File: config.mk
export PLATFORM = ihp-sg13g2
export DESIGN_NAME = qam16_frame_scheduler
export DESIGN_NICKNAME = d
export VERILOG_FILES = /design/src/rtl/qam16_frame_scheduler.sv
export SDC_FILE = /design/constraint.sdc
export NUM_CORES = 1
export LEC_CHECK = 0
export BUFFER_PORTS_ARGS = -buffer_cell sg13g2_buf_1
export CELL_PAD_IN_SITES_DETAIL_PLACEMENT = 2
export CELL_PAD_IN_SITES_GLOBAL_PLACEMENT = 2
export CORE_UTILIZATION = 38
export CTS_CLUSTER_SIZE = 5
export DETAILED_ROUTE_END_ITERATION = 8
export GPL_ROUTABILITY_DRIVEN = 0
export PLACE_DENSITY_LB_ADDON = 0.1
export SLEW_MARGIN = 10
export SYNTH_ARGS = -nofsm -noshare
export SYNTH_HDL_FRONTEND = slang
export SYNTH_SLANG_ARGS = --single-unit
File: constraint.sdc
create_clock -name clk -period 1.6 [get_ports clk]
set_input_delay 0.16 -clock clk [delete_from_list [all_inputs] [get_ports clk]]
set_output_delay 0.16 -clock clk [all_outputs]
set_load 0.01 [all_outputs]
File: src/rtl/qam16_frame_scheduler.sv
// qam16_frame_scheduler
//   Feeds a 16-QAM symbol mapper. Each frame starts with a fixed preamble.
//   After the preamble, each payload byte is sent as two 4-bit symbols,
//   high nibble first. One symbol slot opens every SYM_DIV clocks.
//
// Handshake: a payload byte is consumed on a clock edge where
//   in_valid && in_ready. in_ready is combinational. It is high only on
//   slot-strobe cycles in PAY_HI. in_valid may change freely while
//   in_ready is low.
//
// Ports:
//   clk, rst        clock, asynchronous active-low reset
//   start           frame request, accepted only in IDLE
//   frame_len       payload byte count, latched at start (0 = preamble only)
//   in_data/valid   payload byte stream, in_ready = byte consumed
//   sym/sym_valid   registered symbol to the mapper, 1-cycle pulse per symbol
//   map_valid       sym_valid delayed one clock (aligned with mapper output)
//   busy            frame in progress
//   underrun        pulse when a payload slot found no byte
//   done            pulse together with the frame's last sym_valid
//   dbg_state       current FSM state (IDLE=0, PREAMBLE=1, PAY_HI=2, PAY_LO=3)
module qam16_frame_scheduler #(
  parameter int          SYM_DIV      = 4,
  parameter int          PREAMBLE_LEN = 8,
  parameter logic [3:0]  PRE_A        = 4'b0000,
  parameter logic [3:0]  PRE_B        = 4'b1111,
  parameter int          LEN_W        = 8
) (
  input  logic             clk,
  input  logic             rst,
  input  logic             start,
  input  logic [LEN_W-1:0] frame_len,
  input  logic [7:0]       in_data,
  input  logic             in_valid,
  output logic             in_ready,
  output logic [3:0]       sym,
  output logic             sym_valid,
  output logic             map_valid,
  output logic             busy,
  output logic             underrun,
  output logic             done,
  output logic [1:0]       dbg_state
);

  localparam int DIV_W = (SYM_DIV > 1) ? $clog2(SYM_DIV) : 1;
  localparam int PRE_W = (PREAMBLE_LEN > 1) ? $clog2(PREAMBLE_LEN) : 1;
  localparam logic [DIV_W-1:0] DIV_LAST = DIV_W'(SYM_DIV - 1);
  localparam logic [PRE_W-1:0] PRE_LAST = PRE_W'(PREAMBLE_LEN - 1);

  typedef enum logic [1:0] {IDLE = 2'd0, PREAMBLE = 2'd1, PAY_HI = 2'd2, PAY_LO = 2'd3} state_t;

  state_t           state, state_nxt;
  logic [DIV_W-1:0] div_cnt;
  logic [PRE_W-1:0] pre_cnt;
  logic [LEN_W-1:0] byte_cnt;
  logic [3:0]       lo_nib;
  logic             strobe;
  logic             emit;      // this strobe produces a symbol
  logic             fin;       // the symbol being emitted is the frame's last
  logic             miss;      // payload slot found no byte
  logic             take;      // payload byte consumed this cycle
  logic [3:0]       sym_nxt;

  // Slot strobe: the divider is cleared on start, so the first strobe lands
  // in the first cycle after start acceptance.
  assign strobe    = (state != IDLE) && (div_cnt == '0);
  assign busy      = (state != IDLE);
  assign dbg_state = state;

  // State register
  always_ff @(posedge clk or negedge rst) begin
    if (!rst) state <= IDLE;
    else      state <= state_nxt;
  end

  // Next-state logic
  always_comb begin
    state_nxt = state;
    case (state)
      IDLE:     if (start) state_nxt = PREAMBLE;
      PREAMBLE: if (strobe && (pre_cnt == PRE_LAST))
                  state_nxt = (byte_cnt != '0) ? PAY_HI : IDLE;
      PAY_HI:   if (strobe && in_valid) state_nxt = PAY_LO;
      PAY_LO:   if (strobe) state_nxt = (byte_cnt != '0) ? PAY_HI : IDLE;
      default:  state_nxt = IDLE;
    endcase
  end

  // Output / datapath-control decode
  always_comb begin
    emit     = 1'b0;
    fin      = 1'b0;
    miss     = 1'b0;
    take     = 1'b0;
    in_ready = 1'b0;
    sym_nxt  = 4'h0;
    case (state)
      PREAMBLE: begin
        emit    = strobe;
        sym_nxt = pre_cnt[0] ? PRE_B : PRE_A;
        fin     = (pre_cnt == PRE_LAST) && (byte_cnt == '0);
      end
      PAY_HI: begin
        in_ready = strobe;
        take     = strobe && in_valid;
        miss     = strobe && !in_valid;
        emit     = take;
        sym_nxt  = in_data[7:4];
      end
      PAY_LO: begin
        emit    = strobe;
        sym_nxt = lo_nib;
        // byte_cnt was already decremented when the high nibble was taken
        fin     = (byte_cnt == '0);
      end
      default: ;
    endcase
  end

  // Counters and registered outputs
  always_ff @(posedge clk or negedge rst) begin
    if (!rst) begin
      div_cnt   <= '0;
      pre_cnt   <= '0;
      byte_cnt  <= '0;
      lo_nib    <= 4'h0;
      sym       <= 4'h0;
      sym_valid <= 1'b0;
      map_valid <= 1'b0;
      underrun  <= 1'b0;
      done      <= 1'b0;
    end else begin
      sym_valid <= emit;
      done      <= emit && fin;
      underrun  <= miss;
      map_valid <= sym_valid;
      if (emit) sym <= sym_nxt;
      if (state == IDLE) begin
        div_cnt <= '0;
        if (start) begin
          byte_cnt <= frame_len;
          pre_cnt  <= '0;
        end
      end else begin
        div_cnt <= (div_cnt == DIV_LAST) ? '0 : div_cnt + 1'b1;
        if ((state == PREAMBLE) && strobe) pre_cnt <= pre_cnt + 1'b1;
        if (take) begin
          byte_cnt <= byte_cnt - 1'b1;
          lo_nib   <= in_data[3:0];
        end
      end
    end
  end

endmodule

Word-level counts from Yosys, hierarchy flattened
Cells that the tools add are included.
{"block": "classes", "mul": 0, "reduce_logical": 20, "eq_ne": 9, "shift": 0, "order_cmp": 0, "mux": 21, "div_mod_pow": 0, "addsub": 3, "bitwise": 1}
{"cell": "$mux W8", "n": 3}
{"cell": "$mux W2", "n": 7}
{"cell": "$pmux W4 S3", "n": 1}
{"cell": "$mux W3", "n": 3}
{"cell": "$logic_not A8 Y1", "n": 1}
{"cell": "$ne A2 B2 Y1 const B", "n": 4}
{"cell": "$pmux W2 S4", "n": 1}
{"cell": "$reduce_bool A8 Y1", "n": 1}
{"cell": "$sub A8 B1 Y8 const B", "n": 1}
{"cell": "$logic_and A1 B1 Y1", "n": 7}
{"cell": "$eq A2 B2 Y1 const B", "n": 3}
{"cell": "$reduce_and A2 Y1", "n": 3}
{"cell": "$reduce_bool A2 Y1", "n": 3}
{"cell": "$logic_not A2 Y1", "n": 2}
{"cell": "$mux W4", "n": 1}
{"cell": "$pmux W1 S2", "n": 2}
{"cell": "$reduce_and A4 Y1", "n": 1}
{"cell": "$add A3 B1 Y3 const B", "n": 1}
{"cell": "$eq A3 B3 Y1 const B", "n": 1}
{"cell": "$mux W1", "n": 3}
{"cell": "$add A2 B1 Y2 const B", "n": 1}
{"cell": "$eq A2 B1 Y1 const B", "n": 1}
{"cell": "$reduce_or A2 Y1", "n": 1}
{"cell": "$logic_not A1 Y1", "n": 1}
{"cell": "$not A1 Y1", "n": 1}
{"block": "totals", "latchBits": 0, "ramBits": 0, "rom_bits": 0, "n_memories": 0, "word_cells": 64, "output_inout_bits": 12, "inputBits": 20, "reg_bits": 27}

Logic depth before layout (Yosys ltp)
Gate-level depths: netlist (run 1).
{"block": "depth", "word_depth": 6, "ltp_mapped": 6, "ltp_nobuf": 5}

Worst setup path before layout (run 1)
OpenSTA, ideal clock, no wires.
{"block": "synth_path", "kind": "register -> register", "from": "register state[1], in the netlist dbg_state[1]", "to": "register byte_cnt[5]", "required_time_ns": 1.481, "path_stages_with_launch": 5, "setup_time_ns": 0.119, "arrival_ns": 0.906, "synth_period_minus_slack_ns": 1.025, "path_slack_ns": 0.575, "path_buffers": 0, "cell_sequence": "dfrbpq_1 -> inv_1 -> nor4_2 -> a221oi_1 -> a21o_1"}
{"block": "synth_between", "elab_chain_len": 6, "elab_cells_between_ends": 10, "classes_between": "eq/ne: 2; mux: 2; reduce/logical: 6"}
{"item": "start, declared", "line": "52", "text": "state_t state, state_nxt;"}
{"item": "start signal, assigned", "line": "73", "text": "else state <= state_nxt;"}
{"item": "$reduce_bool A2 Y1", "line": "66", "text": "assign strobe = (state != IDLE) && (div_cnt == '0);"}
{"item": "$logic_and A1 B1 Y1", "line": "66"}
{"item": "$logic_and A1 B1 Y1", "line": "105", "text": "take = strobe && in_valid;"}
{"item": "$mux W1", "line": "97", "text": "case (state)"}
{"item": "$reduce_bool A2 Y1 (no source line)"}
{"item": "$reduce_and A2 Y1 (no source line)"}
{"item": "end signal, assigned", "line": "141", "text": "byte_cnt <= frame_len;"}
{"item": "end signal, assigned", "line": "148", "text": "byte_cnt <= byte_cnt - 1'b1;"}
{"item": "end, declared", "line": "55", "text": "logic [LEN_W-1:0] byte_cnt;"}
Several ways; a longest one is shown, not always the timed one.
A chain may end at the register's enable or synchronous reset.

Worst setup path after layout (run 1)
{"block": "layout_path", "from": "register div_cnt[0]", "to": "register byte_cnt[7]"}
{"block": "layout_between", "elab_chain_len": 6}
{"item": "start, declared", "line": "53", "text": "logic [DIV_W-1:0] div_cnt;"}
{"item": "start signal, assigned", "line": "145", "text": "div_cnt <= (div_cnt == DIV_LAST) ? '0 : div_cnt + 1'b1;"}
{"item": "$logic_not A2 Y1", "line": "66"}
{"item": "$logic_and A1 B1 Y1", "line": "66"}
{"item": "$logic_and A1 B1 Y1", "line": "105"}
{"item": "$mux W1", "line": "97"}
{"item": "$reduce_bool A2 Y1 (no source line)"}
{"item": "$reduce_and A2 Y1 (no source line)"}
No other way between the ends.

==> flow_summary.yaml, run 1 <==
status:
  status: "completed"
routing:
  wl_per_cell_um: 30.1
  wl_metal4_um: 131
  metal2_length_um: 3390
  drtPass1Iterations: 4
  dr_total_vias: 1275
  drt_iter0_drc: 99
  remaining_drc_errors: 0
  wirelength_um: 5960
  dr_wl_metal3_um: 2440
  routed_via_density: 6.44
  top_layer_used: "Metal4"
  ant_nets: 0
synthesis:
  syn_area_mm2: 0.00257
  yosysMostFrequentCell: "dfrbpq_1"
  synth_commonest_cells: "dfrbpq_1, o21ai_1, nand2_1"
  synth-seq-cells: 27
  syn_nets: 176
  synth.distinct_cells: 26
  synth_largest_type_area_fraction: 0.515
  yosysSeqAreaShare: 0.515
  syn_inst: 156
  ys_top_cells_by_area: "dfrbpq_1, o21ai_1, mux2_1, nand2_1, a21oi_1"
  yosysTopAreaCell: "dfrbpq_1"
  synth_ff_type: "dfrbpq_1"
  synth_warnings: 1
  synth_area_per_cell_um2: 16.5
clock_network:
  h-tree-depth: 2
  holdBufCountCts: 0
  cts_buffers: 5
  cts_tree: "built"
  cts_setup_buffers: 0
  root_buffer: "buf_4"
  clk_pin_slew_ps: 50
  clockBufferDepth: 2
  clk_latency_ps: 200
  numClockSinks: 27
  cts-resized-gates: 0
placement:
  hpwl_um: 4720
  post-place-ws_ps: 351
  portBuffers: 31
timing:
  setup_slack_ps: 327
  slew_headroom: 0.802
  setup_viol: 0
  finalHoldViolCount: 0
  finClkSkew_ps: 6.15
  period_needed_ps: 1270
  tns_ps: 0
  grt_setup_unrepaired: "false"
  max_freq_ghz: 0.785
  slew_viol_final: 0
  worst_slew_pin_slew_ps: 496
  drv_fanout: 0
  fin_crit_sh: 0.796
critical_path:
  arrival_ps: 1360
  path_buf_inv: 0
  worstSetupStartpointType: "register"
  worst_path_dominant_cell_family: "simple AND/OR/NAND/NOR gates"
  cp.depth: 4
  max_stage_delay_ps: 410
  cp_data_required_time_ps: 1680
  crit_fanout: 8
  path_cells: "or2_1, nor4_2, nand3_1, a21o_1"
  crit_path_end_kind: "register"
  critPathKind: "reg -> reg"
  crit_slowest_cell: "nor4_2"
  reg2regPathDepth: 4
final_layout:
  regArea_mm2: 0.00132
  nets: 219
  fillers: 456
  n_antenna_cell: 0
  syn2layout_area_growth_pct: 12.9
  multi_input_area_mm2: 0.00112
  drive_gt1_frac: 0.0404
global_route:
  grt_pass1_vias: 1352
  antenna_found_initial: 0
  globalRouteOverflowTotal: 0
  grt_max_degree: 9
  grt_use_total: 0.0627
  grt_pass1_wl_um: 9500
floorplanning:
  die_h_um: 117
  die_w_um: 117
  row_count: 21
  die_area_mm2: 0.0137
  io_pins: 32
  start_util: 0.397
  coreArea_mm2: 0.00648
  tap_cells: 0
hold_path:
  holdPathStages: 2
  min_path_type: "in -> reg"
power_and_ir_drop:
  power_density_mw_per_mm2: 482
  irDropWorstVdd_mv: 4.35
  leakage_nw: 227
job:
  cap_violations: 0
-- cell type report --
type / count / share of cell area
Multi-Input combinational cell: 110 / 0.387
Clock buffer: 5 / 0.0250
Clock inverter: 1 / 0.00188
Timing Repair Buffer: 43 / 0.108
Inverter: 12 / 0.0225
Sequential cell: 27 / 0.456
-- worst paths after layout --
kind                       startpoint     endpoint  slack (ps)
setup / recovery           div_cnt[0]  byte_cnt[7]         330
hold / removal             in_data[1]    lo_nib[1]         150
setup reg to reg           div_cnt[0]  byte_cnt[7]         330
hold reg to reg             sym_valid    map_valid         220
max in group asynchronous         rst  byte_cnt[7]        1030
min in group asynchronous         rst    lo_nib[1]         290
-- sequential cells by signal, summed over array words and instances, names as in the netlist --
register,cells
done,1
byte_cnt,8
map_valid,1
lo_nib,4
underrun,1
div_cnt,2
dbg_state,2
sym_valid,1
sym,4
pre_cnt,3
-- per-layer routing --
layer,vias to the layer above,GRT usage
Metal1,660,-
Metal2,591,0.170
Metal3,24,0.0899
Metal4,0,0.00173
Metal5,-,0
-- where the power goes --
part | internal, mW | switching [mW] | total (mW)
combinational | 0.0596 | 0.0769 | 0.137
clock | 0.118 | 0.149 | 0.267
sequential | 0.960 | 0.0367 | 0.996
-- cell usage in the layout (no fill, tap or decap) --
cell type	Yosys	routed
buf_1	6	43
dfrbpq_1	27	27
o21ai_1	22	22
nand2_1	14	14
inv_1	12	13
a21oi_1	10	10
nor2_1	9	9
nand3_1	8	8
mux2_1	6	6
a21o_1	6	6
a22oi_1	6	6
nor3_1	5	5
buf_4	1	5
and2_1	4	4
nor4_1	3	3
or4_1	3	3
or2_1	2	2
nor4_2	2	2
a221oi_1	2	2
nand4_1	2	2
xnor2_1	1	1
nor2b_1	1	1
a21oi_2	1	1
or3_1	1	1
nand3b_1	1	1
nand2b_1	1	1
-- stage by stage --
| stage | cell area, um^2 | hold slack, ps | utilization | cells | total power [mW] |
|---|---|---|---|---|---|
| 2_1_floorplan | 2570 | 217 | - | 156 | 1.08 |
| 3_3_place_gp | 2820 | 200 | 0.436 | 192 | 1.13 |
| 4_1_cts | 2900 | 148 | 0.448 | 198 | 1.41 |
| 6_report | 2900 | 152 | 0.448 | 198 | 1.40 |
| 3_5_place_dp | 2820 | 206 | 0.436 | 192 | 1.14 |
| 5_1_grt | 2900 | 138 | 0.448 | 198 | 1.45 |
-- worst register-to-register path, stage by stage (launching register included) --
cell and delay (ps):
dfrbpq_1 230, or2_1 190, nor4_2 410, nand3_1 180
a21o_1 160
-- cells by family after synthesis --
kind of cell / Yosys count / synth area share
compound gates: 47 / 0.185
xor+xnor: 1 / 0.00565
buf+inv: 19 / 0.0480
flops: 27 / 0.515
mux: 6 / 0.0424
simple gates: 56 / 0.204
(Power assumes the default switching activity.)
==> inputs of run 2 (changes only) <==
--- a/config.mk
+++ b/config.mk
@@ -8,7 +8,7 @@
 export BUFFER_PORTS_ARGS = -buffer_cell sg13g2_buf_1
 export CELL_PAD_IN_SITES_DETAIL_PLACEMENT = 2
 export CELL_PAD_IN_SITES_GLOBAL_PLACEMENT = 2
-export CORE_UTILIZATION = 38
+export CORE_UTILIZATION = 35
 export CTS_CLUSTER_SIZE = 5
 export DETAILED_ROUTE_END_ITERATION = 8
 export GPL_ROUTABILITY_DRIVEN = 0
==> constraint.sdc (replaced) <==
create_clock -name clk -period 1.2 [get_ports clk]
set_input_delay 0.12 -clock clk [delete_from_list [all_inputs] [get_ports clk]]
set_output_delay 0.12 -clock clk [all_outputs]
set_load 0.01 [all_outputs]
==> run 2 against run 1 <==
Effect of this change: count of clock-buffer cells in the layout unchanged; first-iteration DRC count down 36%; hold slack worse by 42 ps; final area up 2.5%; die area up 6.0%; sequential share of layout area down 1.1 points; sequential cell count unchanged; critical path depth unchanged; core utilization down 2.7 points; sequential power up 34%; non-clock buffer count up 7; largest cell class unchanged.
==> flow_summary.yaml, run 2 (synthesized netlist as in run 1, its figures left out) <==
floorplanning:
  die_area_mm2: 0.0146
  coreArea_mm2: 0.00707
  die_w_um: 121
  start_util: 0.364
  die_h_um: 121
  tap_cells: 0
  io_pins: 32
  row_count: 22
placement:
  hpwl_um: 4950
  post-place-ws_ps: 107
  placed_area_mm2: 0.00289
  portBuffers: 31
routing:
  drtPass1Iterations: 4
  routed_via_density: 6.36
  wl_per_cell_um: 29.5
  dr_wl_metal3_um: 2460
  drt_iter0_drc: 63
  wirelength_um: 6050
  metal2_length_um: 3510
  wl_metal4_um: 79
  ant_nets: 0
  remaining_drc_errors: 0
  dr_total_vias: 1303
final_layout:
  regArea_mm2: 0.00132
  fillers: 495
  nets: 226
  final_common_cell: "buf_1"
  multi_input_area_mm2: 0.00112
  syn2layout_area_growth_pct: 15.7
  fin_util: 0.421
  n_antenna_cell: 0
  biggestRegsByFlops: "byte_cnt: 8 flops, lo_nib: 4 flops, sym: 4 flops"
  drive_gt1_frac: 0.0585
  top_register: "byte_cnt"
  mostFrequentLayoutCells: "buf_1, dfrbpq_1, o21ai_1, nand2_1, inv_1"
  stdcell_area_mm2: 0.00297
  largest_reg_flops: 8
hold_path:
  holdPathStages: 2
  hp-start: "in_data[0]"
  min_path_type: "in -> reg"
  whs_endpoint: "lo_nib[0]"
clock_network:
  cts_setup_buffers: 0
  h-tree-depth: 2
  clockBufferDepth: 2
  cts_buffers: 5
  clk_latency_ps: 200
  cts_tree: "built"
  root_buffer: "buf_4"
  clk_pin_slew_ps: 50
  numClockSinks: 27
critical_path:
  r2r_slack_ps: 110
  cp_data_required_time_ps: 1290
  crit_path_end_kind: "register"
  critPathKind: "reg -> reg"
  rr_endpoint: "byte_cnt[7]"
  reg2regPathDepth: 4
  worstSetupStartpointType: "register"
  crit_start: "byte_cnt[0]"
  arrival_ps: 1180
  crit_fanout: 8
  timing.rr.start: "byte_cnt[0]"
global_route:
  grt_max_degree: 9
  grt_pass1_wl_um: 9530
  grt_pass1_vias: 1391
  grt_use_total: 0.0604
  globalRouteOverflowTotal: 0
  antenna_found_initial: 0
timing:
  finalHoldViolCount: 0
  worst_slew_pin_slew_ps: 356
  slew_viol_final: 0
  setup_viol: 0
  tns_ps: 0
  fin_crit_sh: 0.912
  whs_ps: 110
  finClkSkew_ps: 4.73
  period_needed_ps: 1090
  slew_headroom: 0.858
  setup_slack_ps: 106
  grt_setup_unrepaired: "false"
  max_freq_ghz: 0.914
  drv_fanout: 0
power_and_ir_drop:
  leakage_nw: 260
  power_density_mw_per_mm2: 627
  irDropWorstVdd_mv: 3.91
job:
  cap_violations: 0
status:
  status: "completed"
==> run 2: timing repair <==
item                       in CTS  in global routing
setup endpoints to repair       0                  1
gates resized for setup         0                  1
hold buffers                    0                  0
==> run 2: worst max-delay path, cell delays in order, from the launching register on <==
cell and delay, ps:
dfrbpq_1 250, nor4_1 350, a21oi_1 130, nor3_1 150, a21o_1 100
==> run 2: where the power goes <==
group	internal (mW)	switching (mW)	total, mW
combinational	0.0830	0.101	0.184
sequential	1.28	0.0505	1.33
clock	0.157	0.192	0.349
total	1.52	0.344	1.86
==> run 2: metrics by stage <==
stage                     cells  total power [mW]
final                       205              1.86
after global routing        205              1.94
after floorplan             156              1.44
after detailed placement    199              1.53
after global placement      199              1.53
after CTS                   205              1.88
==> run 2: final cells by class <==
| cell class | instances | area share |
|---|---|---|
| clock buffers | 5 | 0.0244 |
| inverters | 12 | 0.0220 |
| clock inverters | 1 | 0.00183 |
| flip-flops and latches | 27 | 0.445 |
| multi-input cells | 110 | 0.378 |
| repair buffers | 50 | 0.129 |
==> run 2: worst max-delay path by stage <==
stage | end | slack [ps] | cells after the start
after floorplan | byte_cnt[5] | 180 | 4
after global placement | byte_cnt[7] | 150 | 4
after detailed placement | byte_cnt[7] | 110 | 4
after CTS | in_ready | 90 | 4
after global routing | in_ready | 20 | 4
final | byte_cnt[7] | 110 | 4
==> run 2: routing by layer <==
layer / up-vias / GRT usage / share of wire
Metal1: 679 / - / -
Metal2: 604 / 0.163 / 0.58
Metal3: 20 / 0.0879 / 0.41
Metal4: 0 / 0 / 0.013
Metal5: - / 0 / 0
==> inputs of run 3 (changes only) <==
--- a/config.mk
+++ b/config.mk
@@ -6,7 +6,7 @@
 export NUM_CORES = 1
 export LEC_CHECK = 0
 export BUFFER_PORTS_ARGS = -buffer_cell sg13g2_buf_1
-export CELL_PAD_IN_SITES_DETAIL_PLACEMENT = 2
+export CELL_PAD_IN_SITES_DETAIL_PLACEMENT = 1
 export CELL_PAD_IN_SITES_GLOBAL_PLACEMENT = 2
 export CORE_UTILIZATION = 35
 export CTS_CLUSTER_SIZE = 5
==> run 3 against run 2 <==
Effect of this change: wire length shrank 8.0%; sequential share of layout area shrank 0.081 points; critical endpoint unchanged; count of clock-buffer cells in the layout is the same.
==> flow_summary.yaml, run 3 (synthesized netlist as in run 1, its figures left out) <==
final_layout:
  syn2layout_area_growth_pct: 16.0
  mostFrequentLayoutCells: "buf_1, dfrbpq_1, o21ai_1, nand2_1, inv_1"
  fillers: 505
  top_register: "byte_cnt"
  stdcell_area_mm2: 0.00298
  n_antenna_cell: 0
  drive_gt1_frac: 0.0585
  final_common_cell: "buf_1"
  largest_reg_flops: 8
  biggestRegsByFlops: "byte_cnt: 8 flops, lo_nib: 4 flops, sym: 4 flops"
  nets: 226
clock_network:
  cts-resized-gates: 0
  cts_buffers: 5
  clk_pin_slew_ps: 50
  cts_tree: "built"
  numClockSinks: 27
  clk_latency_ps: 200
  cts_setup_buffers: 0
  holdBufCountCts: 0
  clockBufferDepth: 2
  h-tree-depth: 2
  root_buffer: "buf_4"
timing:
  max_freq_ghz: 0.925
  period_needed_ps: 1080
  setup_viol: 0
  finClkSkew_ps: 6.30
  fin_crit_sh: 0.901
  slew_viol_final: 0
  drv_fanout: 0
  worst_slew_pin_slew_ps: 372
  setup_slack_ps: 118
  grt_setup_unrepaired: "false"
  finalHoldViolCount: 0
  slew_headroom: 0.852
  whs_ps: 111
  tns_ps: 0
critical_path:
  path_cells: "nor4_1, a21oi_1, nor3_1, a21o_1"
  crit_start: "byte_cnt[0]"
  r2r_slack_ps: 120
  critPathKind: "reg -> reg"
  crit_fanout: 8
  critPathCapture: "byte_cnt[7]"
  rr_endpoint: "byte_cnt[7]"
  arrival_ps: 1170
  reg2regPathDepth: 4
  crit_path_end_kind: "register"
  timing.rr.start: "byte_cnt[0]"
  max_stage_delay_ps: 370
  cp_data_required_time_ps: 1290
  worstSetupStartpointType: "register"
  crit_slowest_cell: "nor4_1"
global_route:
  grt_max_degree: 9
  grt_use_total: 0.0559
  antenna_found_initial: 0
  grt_pass1_vias: 1391
  globalRouteOverflowTotal: 0
  grt_pass1_wl_um: 8880
floorplanning:
  die_w_um: 121
  die_area_mm2: 0.0146
  io_pins: 32
  start_util: 0.364
  coreArea_mm2: 0.00707
  row_count: 22
  tap_cells: 0
  die_h_um: 121
power_and_ir_drop:
  irDropWorstVdd_mv: 2.80
  power_density_mw_per_mm2: 622
  leakage_nw: 250
  total_power_mw: 1.85
routing:
  wl_per_cell_um: 27.2
  routed_via_density: 6.25
  wirelength_um: 5570
  drtPass1Iterations: 4
  drt_iter0_drc: 64
  remaining_drc_errors: 0
  ant_nets: 0
  dr_total_vias: 1282
job:
  cap_violations: 0
placement:
  placed_area_mm2: 0.00289
  portBuffers: 31
  hpwl_um: 4560
  post-place-ws_ps: 127
status:
  status: "completed"
hold_path:
  min_path_type: "in -> reg"
## run 3: cell types whose count changed in the layout (fill, tap and decap cells not counted)
cell,delta
buf_1,+1
buf_2,-1
nor3_1,-1
nor3_2,+1
## run 3: how the worst min path moves through the flow
stage | start | endpoint | slack, ps | depth (start not counted)
floorplan | rst | byte_cnt[0] | 220 | 0
global placement | sym_valid | map_valid | 200 | 0
detailed placement | sym_valid | map_valid | 210 | 0
CTS | in_data[2] | lo_nib[2] | 100 | 2
global route | in_data[0] | lo_nib[0] | 100 | 2
finish | in_data[0] | lo_nib[0] | 110 | 2
## run 3: per-stage QoR
| stage | util | cells |
|---|---|---|
| floorplan | - | 156 |
| global placement | 0.410 | 199 |
| detailed placement | 0.410 | 199 |
| CTS | 0.421 | 205 |
| global route | 0.422 | 205 |
| finish | 0.422 | 205 |
## run 3: power breakdown
group | internal [mW] | total [mW] | switching (mW)
clock network | 0.157 | 0.344 | 0.187
registers | 1.28 | 1.33 | 0.0489
logic | 0.0829 | 0.180 | 0.0970
## run 3: layout make-up
type | count | area, um^2 | area share
clock inverters | 1 | 5.44 | 0.00183
multi-input cells | 110 | 1130 | 0.379
flip-flops and latches | 27 | 1320 | 0.444
clock buffers | 5 | 72.6 | 0.0244
repair buffers | 50 | 383 | 0.129
inverters | 12 | 65.3 | 0.0219
## run 3: per-layer routing
metal   global-route usage  routed length [um]
Metal3              0.0887                2430
Metal5                   0                   0
Metal4                   0                  31
Metal2               0.141                3110
## run 3: worst max-delay path: cells and delay by family, from the launching register on
| kind | cells | cell delay, ps |
|---|---|---|
| AOI/OAI and AO/OA | 2 | 230 |
| and+or+nand+nor | 2 | 500 |
| DFF | 1 | 250 |
